File: src/rtl/vga_sync.sv
// vga_sync: 640x480 VGA timing generator for the pong display.
// Runs on the system clock and advances one pixel per p_tick. Provides
// active-low hsync/vsync, the current pixel coordinates, a visible-area
// flag and a one-clk strobe on the last pixel of each frame.
module vga_sync #(
  parameter int H_DISPLAY = 640,
  parameter int H_FRONT   = 16,
  parameter int H_SYNC    = 96,
  parameter int H_BACK    = 48,
  parameter int V_DISPLAY = 480,
  parameter int V_FRONT   = 10,
  parameter int V_SYNC    = 2,
  parameter int V_BACK    = 33
) (
  input  logic       clk,
  input  logic       reset,
  input  logic       p_tick,
  output logic       hsync,
  output logic       vsync,
  output logic       video_on,
  output logic [9:0] x,
  output logic [9:0] y,
  output logic       frame_tick
);

  // Totals must stay within 1024 so the 10-bit counters can hold them.
  localparam int H_TOTAL = H_DISPLAY + H_FRONT + H_SYNC + H_BACK;
  localparam int V_TOTAL = V_DISPLAY + V_FRONT + V_SYNC + V_BACK;

  localparam logic [9:0] H_MAX    = 10'(H_TOTAL - 1);
  localparam logic [9:0] V_MAX    = 10'(V_TOTAL - 1);
  localparam logic [9:0] H_VIS    = 10'(H_DISPLAY);
  localparam logic [9:0] V_VIS    = 10'(V_DISPLAY);
  localparam logic [9:0] HS_START = 10'(H_DISPLAY + H_FRONT);
  localparam logic [9:0] HS_END   = 10'(H_DISPLAY + H_FRONT + H_SYNC - 1);
  localparam logic [9:0] VS_START = 10'(V_DISPLAY + V_FRONT);
  localparam logic [9:0] VS_END   = 10'(V_DISPLAY + V_FRONT + V_SYNC - 1);

  logic [9:0] h_count;
  logic [9:0] v_count;
  logic [9:0] h_next;
  logic [9:0] v_next;
  logic       h_last;
  logic       v_last;

  // Sync pulses are active-low inside the inclusive [lo, hi] window.
  function automatic logic sync_level(input logic [9:0] cnt,
                                      input logic [9:0] lo,
                                      input logic [9:0] hi);
    sync_level = !((cnt >= lo) && (cnt <= hi));
  endfunction

  assign h_last = (h_count == H_MAX);
  assign v_last = (v_count == V_MAX);

  // Next-state counters: advance on p_tick, v steps when h wraps.
  always_comb begin
    h_next = h_count;
    v_next = v_count;
    if (p_tick) begin
      if (h_last) begin
        h_next = '0;
        if (v_last) begin
          v_next = '0;
        end else begin
          v_next = v_count + 10'd1;
        end
      end else begin
        h_next = h_count + 10'd1;
      end
    end
  end

  // Counter and sync registers; syncs are decoded from the next-state
  // counters so they line up with the counters without a skew cycle.
  always_ff @(posedge clk) begin
    if (reset) begin
      h_count <= '0;
      v_count <= '0;
      hsync   <= 1'b1;
      vsync   <= 1'b1;
    end else begin
      h_count <= h_next;
      v_count <= v_next;
      hsync   <= sync_level(h_next, HS_START, HS_END);
      vsync   <= sync_level(v_next, VS_START, VS_END);
    end
  end

  assign x          = h_count;
  assign y          = v_count;
  assign video_on   = (h_count < H_VIS) && (v_count < V_VIS);
  assign frame_tick = p_tick && h_last && v_last;

endmodule

File: config.mk
export PLATFORM = ihp-sg13g2
export DESIGN_NAME = vga_sync
export DESIGN_NICKNAME = d
export VERILOG_FILES = /design/src/rtl/vga_sync.sv
export SDC_FILE = /design/constraint.sdc
export NUM_CORES = 1
export LEC_CHECK = 0
export ABC_AREA = 1
export BUFFER_PORTS_ARGS = -buffer_cell sg13g2_buf_4
export CAP_MARGIN = 20
export CORE_ASPECT_RATIO = 1.25
export CORE_MARGIN = 17
export CORE_UTILIZATION = 38
export DETAILED_ROUTE_END_ITERATION = 7
export SYNTH_ARGS = -nofsm -noshare
export SYNTH_HDL_FRONTEND = slang
export SYNTH_SLANG_ARGS = --single-unit
File: constraint.sdc
create_clock -name clk -period 1.59 [get_ports clk]
set_input_delay 0.159 -clock clk [delete_from_list [all_inputs] [get_ports clk]]
set_output_delay 0.159 -clock clk [all_outputs]
set_load 0.05 [all_outputs]
==> results of run 1 <==
[path summary, 6_finish.rpt]
check / endpoint / slack [ns] / depth (start not counted)
worst max-delay path: frame_tick / 0.23 / 7
worst max register to register: vsync / 0.33 / 8
worst min-delay path: x[4] / 0.13 / 2
worst min register to register: x[0] / 0.35 / 2
[per-stage QoR]
step | cell area (um^2) | std cells | hold WS [ns]
floorplan | 2380 | 187 | 0.218
global placement | 2770 | 215 | 0.328
detailed placement | 2770 | 215 | 0.333
CTS | 2860 | 222 | 0.129
global route | 2860 | 222 | 0.122
finish | 2860 | 222 | 0.127
[cell usage after synthesis]
cell / number / share of area [%]
sg13g2_a21oi_1: 2 / 0.81
sg13g2_and2_1: 2 / 0.81
sg13g2_buf_1: 1 / 0.33
sg13g2_dfrbpq_1: 22 / 48
sg13g2_inv_1: 20 / 4.9
sg13g2_nand2_1: 36 / 12
sg13g2_nand2_2: 4 / 2.0
sg13g2_nand2b_1: 3 / 1.2
sg13g2_nand3_1: 16 / 6.5
sg13g2_nand4_1: 3 / 1.5
sg13g2_nor2_1: 34 / 11
sg13g2_nor2_2: 4 / 2.0
sg13g2_nor2b_1: 4 / 1.6
sg13g2_nor3_1: 6 / 2.4
sg13g2_nor3_2: 1 / 0.73
sg13g2_o21ai_1: 3 / 1.2
sg13g2_tiehi: 1 / 0.33
sg13g2_xnor2_1: 4 / 2.6
[sequential cells by signal (all words and copies together) (netlist names)]
register / cells
y: 10
x: 10
hsync: 1
vsync: 1
[cells by family after synthesis]
group	Yosys count	synth area share, %
AO/OA/AOI/OAI	5	2.03
XOR/XNOR	4	2.60
buffers and inverters	21	5.21
flip-flops	22	48.3
other	1	0.325
AND/OR/NAND/NOR	113	41.5
[cell usage in the layout, fill, tap and decap left out, drive strengths merged]
cell | Yosys | final
nor3 | 7 | 7
nor2 | 38 | 38
buf | 1 | 34
and2 | 2 | 2
xnor2 | 4 | 4
nand2 | 40 | 40
dfrbpq | 22 | 22
nand3 | 16 | 16
a21oi | 2 | 2
nand4 | 3 | 3
o21ai | 3 | 3
inv | 20 | 22
tiehi | 1 | 22
nand2b | 3 | 3
nor2b | 4 | 4
[final cells by class]
| type | count | area, um^2 |
|---|---|---|
| multi-input cells | 122 | 1030 |
| flip-flops and latches | 22 | 1080 |
| repair buffers | 29 | 399 |
| clock inverters | 2 | 10.9 |
| fillers | 376 | 2810 |
| inverters | 20 | 109 |
| clock buffers | 5 | 72.6 |
| tie cells | 22 | 160 |
[power by group through the flow]
stage          combinational [mW]  clock, mW  sequential [mW]
2_1_floorplan              0.0133          0            0.761
3_3_place_gp               0.0313          0            0.755
3_5_place_dp               0.0317          0            0.755
4_1_cts                    0.0317      0.253            0.745
5_1_grt                    0.0354      0.274            0.745
6_report                   0.0314      0.241            0.746
[layer usage]
| metal | wire, um | part of all wire [%] |
|---|---|---|
| Metal2 | 2260 | 57 |
| Metal3 | 1690 | 43 |
| Metal4 | 15 | 0.38 |
| Metal5 | 0 | 0 |
==> implementation parameters, run 1 <==
Parameter                              Value

Timing
  Number of max-fanout violations in the final report ... 0
  Worst relative slew slack ... between 80% and 90%
  Crit share post-route ... between 80% and 90%
  Setup WS post-layout ... approximately 0.23 ns
  Hold Fails Final Rpt ... 0
  Setup violation total in the final timing report ... 0
  Max Fclk ... 734 MHz
  Number of pins exceeding their max-slew limit in the final report ... 0
  Worst setup skew after layout ... around 0.0059 ns
  Total Negative Setup Slacks ... 0 ns
  Actual transition at the worst max-transition pin ... around 0.25 ns
  Min Clock Period, post-route ... ~1.4 ns
  Unrepaired setup endpoints after global routing ... false

Clock network
  Root Driver ... sg13g2_buf_4
  CTS-repair resized insts ... 0
  Post-CTS repair timing setup buffer count ... 0
  CTS H-tree depth ... 2
  CTS Buf Count ... 5
  Clock slew at reported path FFs ... roughly 0.050 ns
  Clock latency at the later pin of the worst-skew pair ... 0.19 ns
  Post-CTS Hold Fix Bufs ... 0
  Clock tree from TritonCTS ... built
  Number of sinks driven by the clock tree ... 22
  Maximum number of buffers from clock root to sink ... 2

Layout
  Fraction of layout cells with a size suffix above 1 ... a little under a fifth
  Diode insertion count for antenna repair ... 0
  Post-layout net count ... approximately 230
  Area growth from synthesis to final layout ... 28.2%
  Share of the core filled with cells ... 50.4%

Worst setup path
  Worst setup EP type ... primary output
  Cell at the slowest stage of the critical path ... sg13g2_dfrbpq_1
  Largest fanout on the critical path ... 7
  Worst setup path startpoint ... x[0]
  Cells traversed along the worst timing path ... nand2_2 > nor2_2 > nand2_2 > nor2_2 > nand2_1 > inv_1 > buf_4
  Classification of the worst setup path ... reg2out
  Delay of the slowest cell on the worst path ... 0.21 ns
  Startpoint types ... flop
  Required time reported for the critical path endpoint ... between 1 and 1.5 ns
  Origin of the critical flop-to-flop path ... x[0]
  Largest delay share family, worst path ... simple AND/OR/NAND/NOR gates
  Crit path arrival time ... 1.20 ns
  Buffers and inverters on the worst path ... 2

Die
  Io pins ... 27
  Overall die height ... about 120 um
  Starting density of the core ... around 39%
  Die area ... between 0.01 and 0.015 mm^2
  Tap cells ... 0
  DIE WIDTH ... 103 um
  Number of rows in the core area ... 22
  Core region area ... 0.00567 mm^2

Min path
  Hold wc startpoint ... reset
  Path category of the worst min-delay check ... in2reg

Global routing
  GRT overflow ... 0
  Metal3 capacity usage during global routing ... between 7 and 8%
  Metal2 global-route usage ... a little over an eighth
  Wire length of the first global-routing pass ... roughly 6.6 mm
  Highest-utilization routing layer at the global route stage ... Metal2
  Number of global-route vias before repair ... 1106
  Overall fraction of global-route tracks in use ... 4.96%
  Initial antenna violation count ... 0
  Global-route track usage on Metal4 ... 0.164%
  Maximum number of pins on one net before global-route repair ... 9

Route
  Router iterations before antenna repair ... 4
  Detailed router's first-iteration violation count ... 55
  DRC violations left ... 0
  Post-detailed-route count of antenna-violating nets ... 0
  Average via count per standard cell ... between 4 and 5
  Routed WL per cell ... roughly 18 um
  Wire length reported by the detailed router ... just under 4 mm
  Detailed-route via count ... roughly 1100

Logic synthesis
  Sequential-to-total area share from yosys stat ... between 40% and 50%
  Number of instances in the synthesized netlist ... roughly 170
  Synth cell types ... 18
  Syn Area/Cell ... around 13 um^2
  Count of warnings emitted by yosys ... 1
  Total of flip-flops plus latches after synthesis ... 22
  Cell area after synthesis ... 0.00223 mm^2

Power
  Worst ir drop on vdd ... around 6 mV
  Net switching share of the total power ... about 14%
  Part of the power in combinational logic ... under 10%
  Internal Pwr Total ... just under 900 uW
  Sequential power share ... between 70 and 80%
  Clock share of power ... a little under a quarter
  Power density over the cells ... between 300 and 400 mW/mm^2
  Lkg Pwr ... between 150 and 200 nW
  Switch Pwr ... 145 uW
  Design Power ... about 1.0 mW

Place
  Placement Setup Slack ... approximately 0.32 ns
  Post-DP HPWL ... between 3 and 4 mm
  Buffers on Ports ... 26
  Final Wtd Congestion ... 0.467

Job
  Reported max-cap violation count ... 0

Run status
  Run status ... finished, final reports clean
Power figures use the tool's default switching activity.
==> run 2: changes to the inputs <==
--- a/config.mk
+++ b/config.mk
@@ -12,6 +12,7 @@
 export CORE_MARGIN = 17
 export CORE_UTILIZATION = 38
 export DETAILED_ROUTE_END_ITERATION = 7
+export MAX_ROUTING_LAYER = Metal4
 export SYNTH_ARGS = -nofsm -noshare
 export SYNTH_HDL_FRONTEND = slang
 export SYNTH_SLANG_ARGS = --single-unit
==> implementation parameters, run 2 (synthesized netlist as in run 1, its figures left out) <==
Parameter                              Value

Timing
  Unrepaired setup endpoints after global routing ... false
  Max Fclk ... 736 MHz
  Number of pins exceeding their max-slew limit in the final report ... 0
  Total Negative Setup Slacks ... 0 ns
  Worst relative slew slack ... approximately nine tenths
  Worst setup skew after layout ... approximately 0.0053 ns
  Setup violation total in the final timing report ... 0
  Number of max-fanout violations in the final report ... 0
  Actual transition at the worst max-transition pin ... roughly 0.25 ns
  Min Clock Period, post-route ... 1.36 ns
  Setup WS post-layout ... roughly 0.23 ns
  Crit share post-route ... a little under nine tenths
  Hold Fails Final Rpt ... 0

Power
  Lkg Pwr ... 179 nW
  Worst ir drop on vdd ... roughly 6 mV
  Power density over the cells ... between 300 and 400 mW/mm^2
  Design Power ... between 1 and 1.5 mW

Global routing
  Initial antenna violation count ... 0
  Number of global-route vias before repair ... between 1000 and 1500
  GRT overflow ... 0
  Overall fraction of global-route tracks in use ... around 7.0%
  Maximum number of pins on one net before global-route repair ... 9
  Wire length of the first global-routing pass ... between 6 and 7 mm

Die
  DIE WIDTH ... about 100 um
  Overall die height ... between 100 and 150 um
  Io pins ... 27
  Core region area ... ~0.0057 mm^2
  Starting density of the core ... 39.3%
  Tap cells ... 0
  Number of rows in the core area ... 22
  Die area ... about 0.012 mm^2

Layout
  Register Area ... ~0.0011 mm^2
  Area growth from synthesis to final layout ... 28.2%
  Leading cell type in the layout, fill and taps excluded ... sg13g2_nand2_1
  Commonest cells after routing, fill and taps aside ... sg13g2_nand2_1, sg13g2_nor2_1, sg13g2_buf_4
  Share of the core filled with cells ... 50.4%
  Fill cell count ... between 300 and 400
  Post-layout net count ... 225
  Diode insertion count for antenna repair ... 0
  Fraction of layout cells with a size suffix above 1 ... between 15 and 20%
  Multi-input gate area ... just over 0.001 mm^2
  Final std cells w/o fill ... about 220

Job
  Reported max-cap violation count ... 0

Route
  Wire length reported by the detailed router ... about 4 mm
  Post-detailed-route count of antenna-violating nets ... 0
  Amount of wire on Metal4 after detailed routing ... 21 um
  DRC violations left ... 0
  Routed WL per cell ... roughly 18 um
  Metal2 WL ... approximately 2.3 mm
  Metal3 wire len ... approximately 1.7 mm
  Detailed router's first-iteration violation count ... 55
  Detailed-route via count ... 1073
  Average via count per standard cell ... about 4.8
  Router iterations before antenna repair ... 4

Worst setup path
  Startpoint types ... flop
  Required time reported for the critical path endpoint ... 1.43 ns
  Cells traversed along the worst timing path ... nand2_2 > nor2_2 > nand2_2 > nor2_2 > nand2_1 > inv_1 > buf_4
  Classification of the worst setup path ... reg2out
  Largest fanout on the critical path ... 7
  Delay of the slowest cell on the worst path ... approximately 0.21 ns
  Worst setup EP type ... primary output
  Crit path arrival time ... 1.20 ns
  Cell at the slowest stage of the critical path ... sg13g2_dfrbpq_1

Min path
  Path category of the worst min-delay check ... in2reg

Clock network
  CTS Buf Count ... 5
  Number of sinks driven by the clock tree ... 22
  Root Driver ... sg13g2_buf_4
  Clock tree from TritonCTS ... built
  CTS-repair resized insts ... 0
  Post-CTS repair timing setup buffer count ... 0
  Clock slew at reported path FFs ... roughly 0.050 ns
  Clock latency at the later pin of the worst-skew pair ... about 0.19 ns
  Post-CTS Hold Fix Bufs ... 0
  Maximum number of buffers from clock root to sink ... 2
  CTS H-tree depth ... 2

Place
  Placed instance count ... approximately 220
  Buffers on Ports ... 26
  Placement Setup Slack ... approximately 0.32 ns
  Final Wtd Congestion ... 0.574
  Post-DP HPWL ... 3.31 mm

Run status
  Run status ... finished, final reports clean
[run 2: cell counts in the layout (fill, tap and decap cells not counted)]
Identical to the previous run, type by type.
[run 2: layout make-up]
cell class / instances / area share [%]
inverters: 20 / 3.81
tie cells: 22 / 5.59
clock buffers: 5 / 2.54
repair buffers: 29 / 14.0
multi-input cells: 122 / 36.0
clock inverters: 2 / 0.381
flip-flops and latches: 22 / 37.7
[run 2: worst paths after layout]
path | start | to | slack [ns] | cells after the start
max reg2reg | x[0] | vsync | 0.33 | 8
min | reset | x[4] | 0.13 | 2
max | x[0] | frame_tick | 0.23 | 7
min reg2reg | x[0] | x[0] | 0.35 | 2
[run 2: power breakdown]
group | switching (mW) | internal [mW] | total, mW
Combinational | 0.0220 | 0.00947 | 0.0315
Sequential | 0.00238 | 0.744 | 0.746
Clock | 0.122 | 0.120 | 0.242
[run 2: per-stage QoR]
| stage | hold WS [ns] | area [um^2] |
|---|---|---|
| 2_1_floorplan | 0.218 | 2380 |
| 3_3_place_gp | 0.328 | 2770 |
| 6_report | 0.127 | 2860 |
| 5_1_grt | 0.123 | 2860 |
| 4_1_cts | 0.129 | 2860 |
| 3_5_place_dp | 0.333 | 2770 |
[run 2: critical path, delay by kind of cell (launching register included)]
kind | cells | cell delay [ns]
DFF | 1 | 0.21
buffers and inverters | 2 | 0.19
and+or+nand+nor | 5 | 0.61
[run 2: routing by layer]
layer	vias to the layer above	share of wire, %	GRT usage [%]
Metal1	630	-	-
Metal2	437	57	13.5
Metal3	6	42	7.24
Metal4	0	0.53	0.164
Metal5	-	0	-
==> run 3: changes to the inputs <==
--- a/config.mk
+++ b/config.mk
@@ -13,6 +13,7 @@
 export CORE_UTILIZATION = 38
 export DETAILED_ROUTE_END_ITERATION = 7
 export MAX_ROUTING_LAYER = Metal4
+export RECOVER_POWER = 25
 export SYNTH_ARGS = -nofsm -noshare
 export SYNTH_HDL_FRONTEND = slang
 export SYNTH_SLANG_ARGS = --single-unit
==> implementation parameters, run 3 (synthesized netlist as in run 1, its figures left out) <==
Parameter                              Value

Place
  Placed instance count ... roughly 220
  Buffers on Ports ... 26
  Placement Setup Slack ... about 0.32 ns
  Post-DP HPWL ... between 3 and 4 mm
  Final Wtd Congestion ... 0.574

Route
  Detailed router's first-iteration violation count ... 66
  Post-detailed-route count of antenna-violating nets ... 0
  Detailed-route via count ... roughly 1100
  Router iterations before antenna repair ... 4
  Routed WL per cell ... 18.0 um
  Wire length reported by the detailed router ... between 3 and 4 mm
  Average via count per standard cell ... 4.84
  DRC violations left ... 0

Worst setup path
  Startpoint types ... flop
  Cell at the slowest stage of the critical path ... sg13g2_dfrbpq_1
  Largest delay share family, worst path ... simple AND/OR/NAND/NOR gates
  Largest fanout on the critical path ... 7
  Cells traversed along the worst timing path ... nand2_1 > nor2_2 > nand2_2 > nor2_2 > nand2_1 > inv_1 > buf_4
  Crit path arrival time ... between 1 and 1.5 ns
  Delay of the slowest cell on the worst path ... around 0.20 ns
  Worst reg-to-reg path cell count ... 8
  Classification of the worst setup path ... reg2out
  Required time reported for the critical path endpoint ... around 1.4 ns
  Stages on the worst setup path ... 7
  Buffers and inverters on the worst path ... 2
  Worst setup EP type ... primary output

Clock network
  Maximum number of buffers from clock root to sink ... 2
  Clock slew at reported path FFs ... about 0.05 ns
  Number of sinks driven by the clock tree ... 22
  CTS-repair resized insts ... 0
  Post-CTS repair timing setup buffer count ... 0
  CTS Buf Count ... 5
  Clock tree from TritonCTS ... built
  Post-CTS Hold Fix Bufs ... 0
  CTS H-tree depth ... 2
  Root Driver ... sg13g2_buf_4
  Clock latency at the later pin of the worst-skew pair ... 0.19 ns

Layout
  Diode insertion count for antenna repair ... 0
  Area growth from synthesis to final layout ... 25.4%
  Final std cells w/o fill ... ~220
  Leading cell type in the layout, fill and taps excluded ... sg13g2_nand2_1
  Fill cell count ... 378
  Commonest cells after routing, fill and taps aside ... sg13g2_nand2_1, sg13g2_nor2_1, sg13g2_buf_4
  Fraction of layout cells with a size suffix above 1 ... approximately 14%
  Register Area ... approximately 0.0011 mm^2
  Post-layout net count ... roughly 230
  Multi-input gate area ... 0.00103 mm^2

Power
  Design Power ... roughly 1 mW
  Lkg Pwr ... approximately 180 nW
  Worst ir drop on vdd ... roughly 6 mV
  Power density over the cells ... 364 mW/mm^2

Timing
  Worst-case hold slack ... between 0.1 and 0.15 ns
  Crit share post-route ... roughly 87%
  Min Clock Period, post-route ... between 1 and 1.5 ns
  Total Negative Setup Slacks ... 0 ns
  Worst relative slew slack ... 89.8%
  Unrepaired setup endpoints after global routing ... false
  Actual transition at the worst max-transition pin ... 0.255 ns
  Worst setup skew after layout ... between 0.004 and 0.005 ns
  Number of pins exceeding their max-slew limit in the final report ... 0
  Hold Fails Final Rpt ... 0
  Max Fclk ... 719 MHz
  Setup violation total in the final timing report ... 0
  Setup WS post-layout ... approximately 0.20 ns
  Number of max-fanout violations in the final report ... 0

Die
  Number of rows in the core area ... 22
  Overall die height ... around 120 um
  Die area ... roughly 0.012 mm^2
  Starting density of the core ... 39.3%
  Io pins ... 27
  Tap cells ... 0
  Core region area ... around 0.0057 mm^2
  DIE WIDTH ... 103 um

Min path
  Path category of the worst min-delay check ... in2reg
  Worst hold path stage count ... 2

Global routing
  Maximum number of pins on one net before global-route repair ... 9
  Wire length of the first global-routing pass ... between 6 and 7 mm
  Overall fraction of global-route tracks in use ... under 10%
  GRT overflow ... 0
  Initial antenna violation count ... 0
  Number of global-route vias before repair ... approximately 1100

Run status
  Run status ... finished, final reports clean

Job
  Reported max-cap violation count ... 0
-- run 3: cell count changes in the layout (fill, tap and decap cells not counted) --
cell | before | now
sg13g2_nand2_2 | 4 | 3
sg13g2_buf_1 | 3 | 11
sg13g2_buf_4 | 31 | 23
sg13g2_nand2_1 | 36 | 37
-- run 3: final cells by class --
cell class	instances	share of cell area [%]
Inverter	20	3.89
Sequential cell	22	38.5
Tie cell	22	5.71
Clock inverter	2	0.389
Timing Repair Buffer	29	12.2
Multi-Input combinational cell	122	36.7
Clock buffer	5	2.60
-- run 3: per-layer routing --
layer	track usage (%)	up-vias	wire, um
Metal5	-	-	0
Metal4	0.164	0	21
Metal3	7.24	6	1690
Metal2	13.5	440	2280
Metal1	-	629	-
-- run 3: final timing paths --
check	start	to	slack (ns)
worst max-delay path	x[0]	frame_tick	0.20
worst min-delay path	reset	x[6]	0.13
worst max register to register	x[0]	vsync	0.30
worst min register to register	x[0]	x[0]	0.33
-- run 3: through the flow --
stage                     area [um^2]  util [%]
after floorplan                  2380         -
after detailed placement         2770      48.9
after global placement           2770      48.9
after CTS                        2860      50.4
final                            2800      49.3
after global routing             2800      49.3
-- run 3: report_power, final --
group,total [mW],internal [mW],switching (mW)
Combinational,0.0297,0.00786,0.0218
Sequential,0.746,0.744,0.00197
Clock,0.242,0.120,0.122
Total,1.02,0.871,0.146
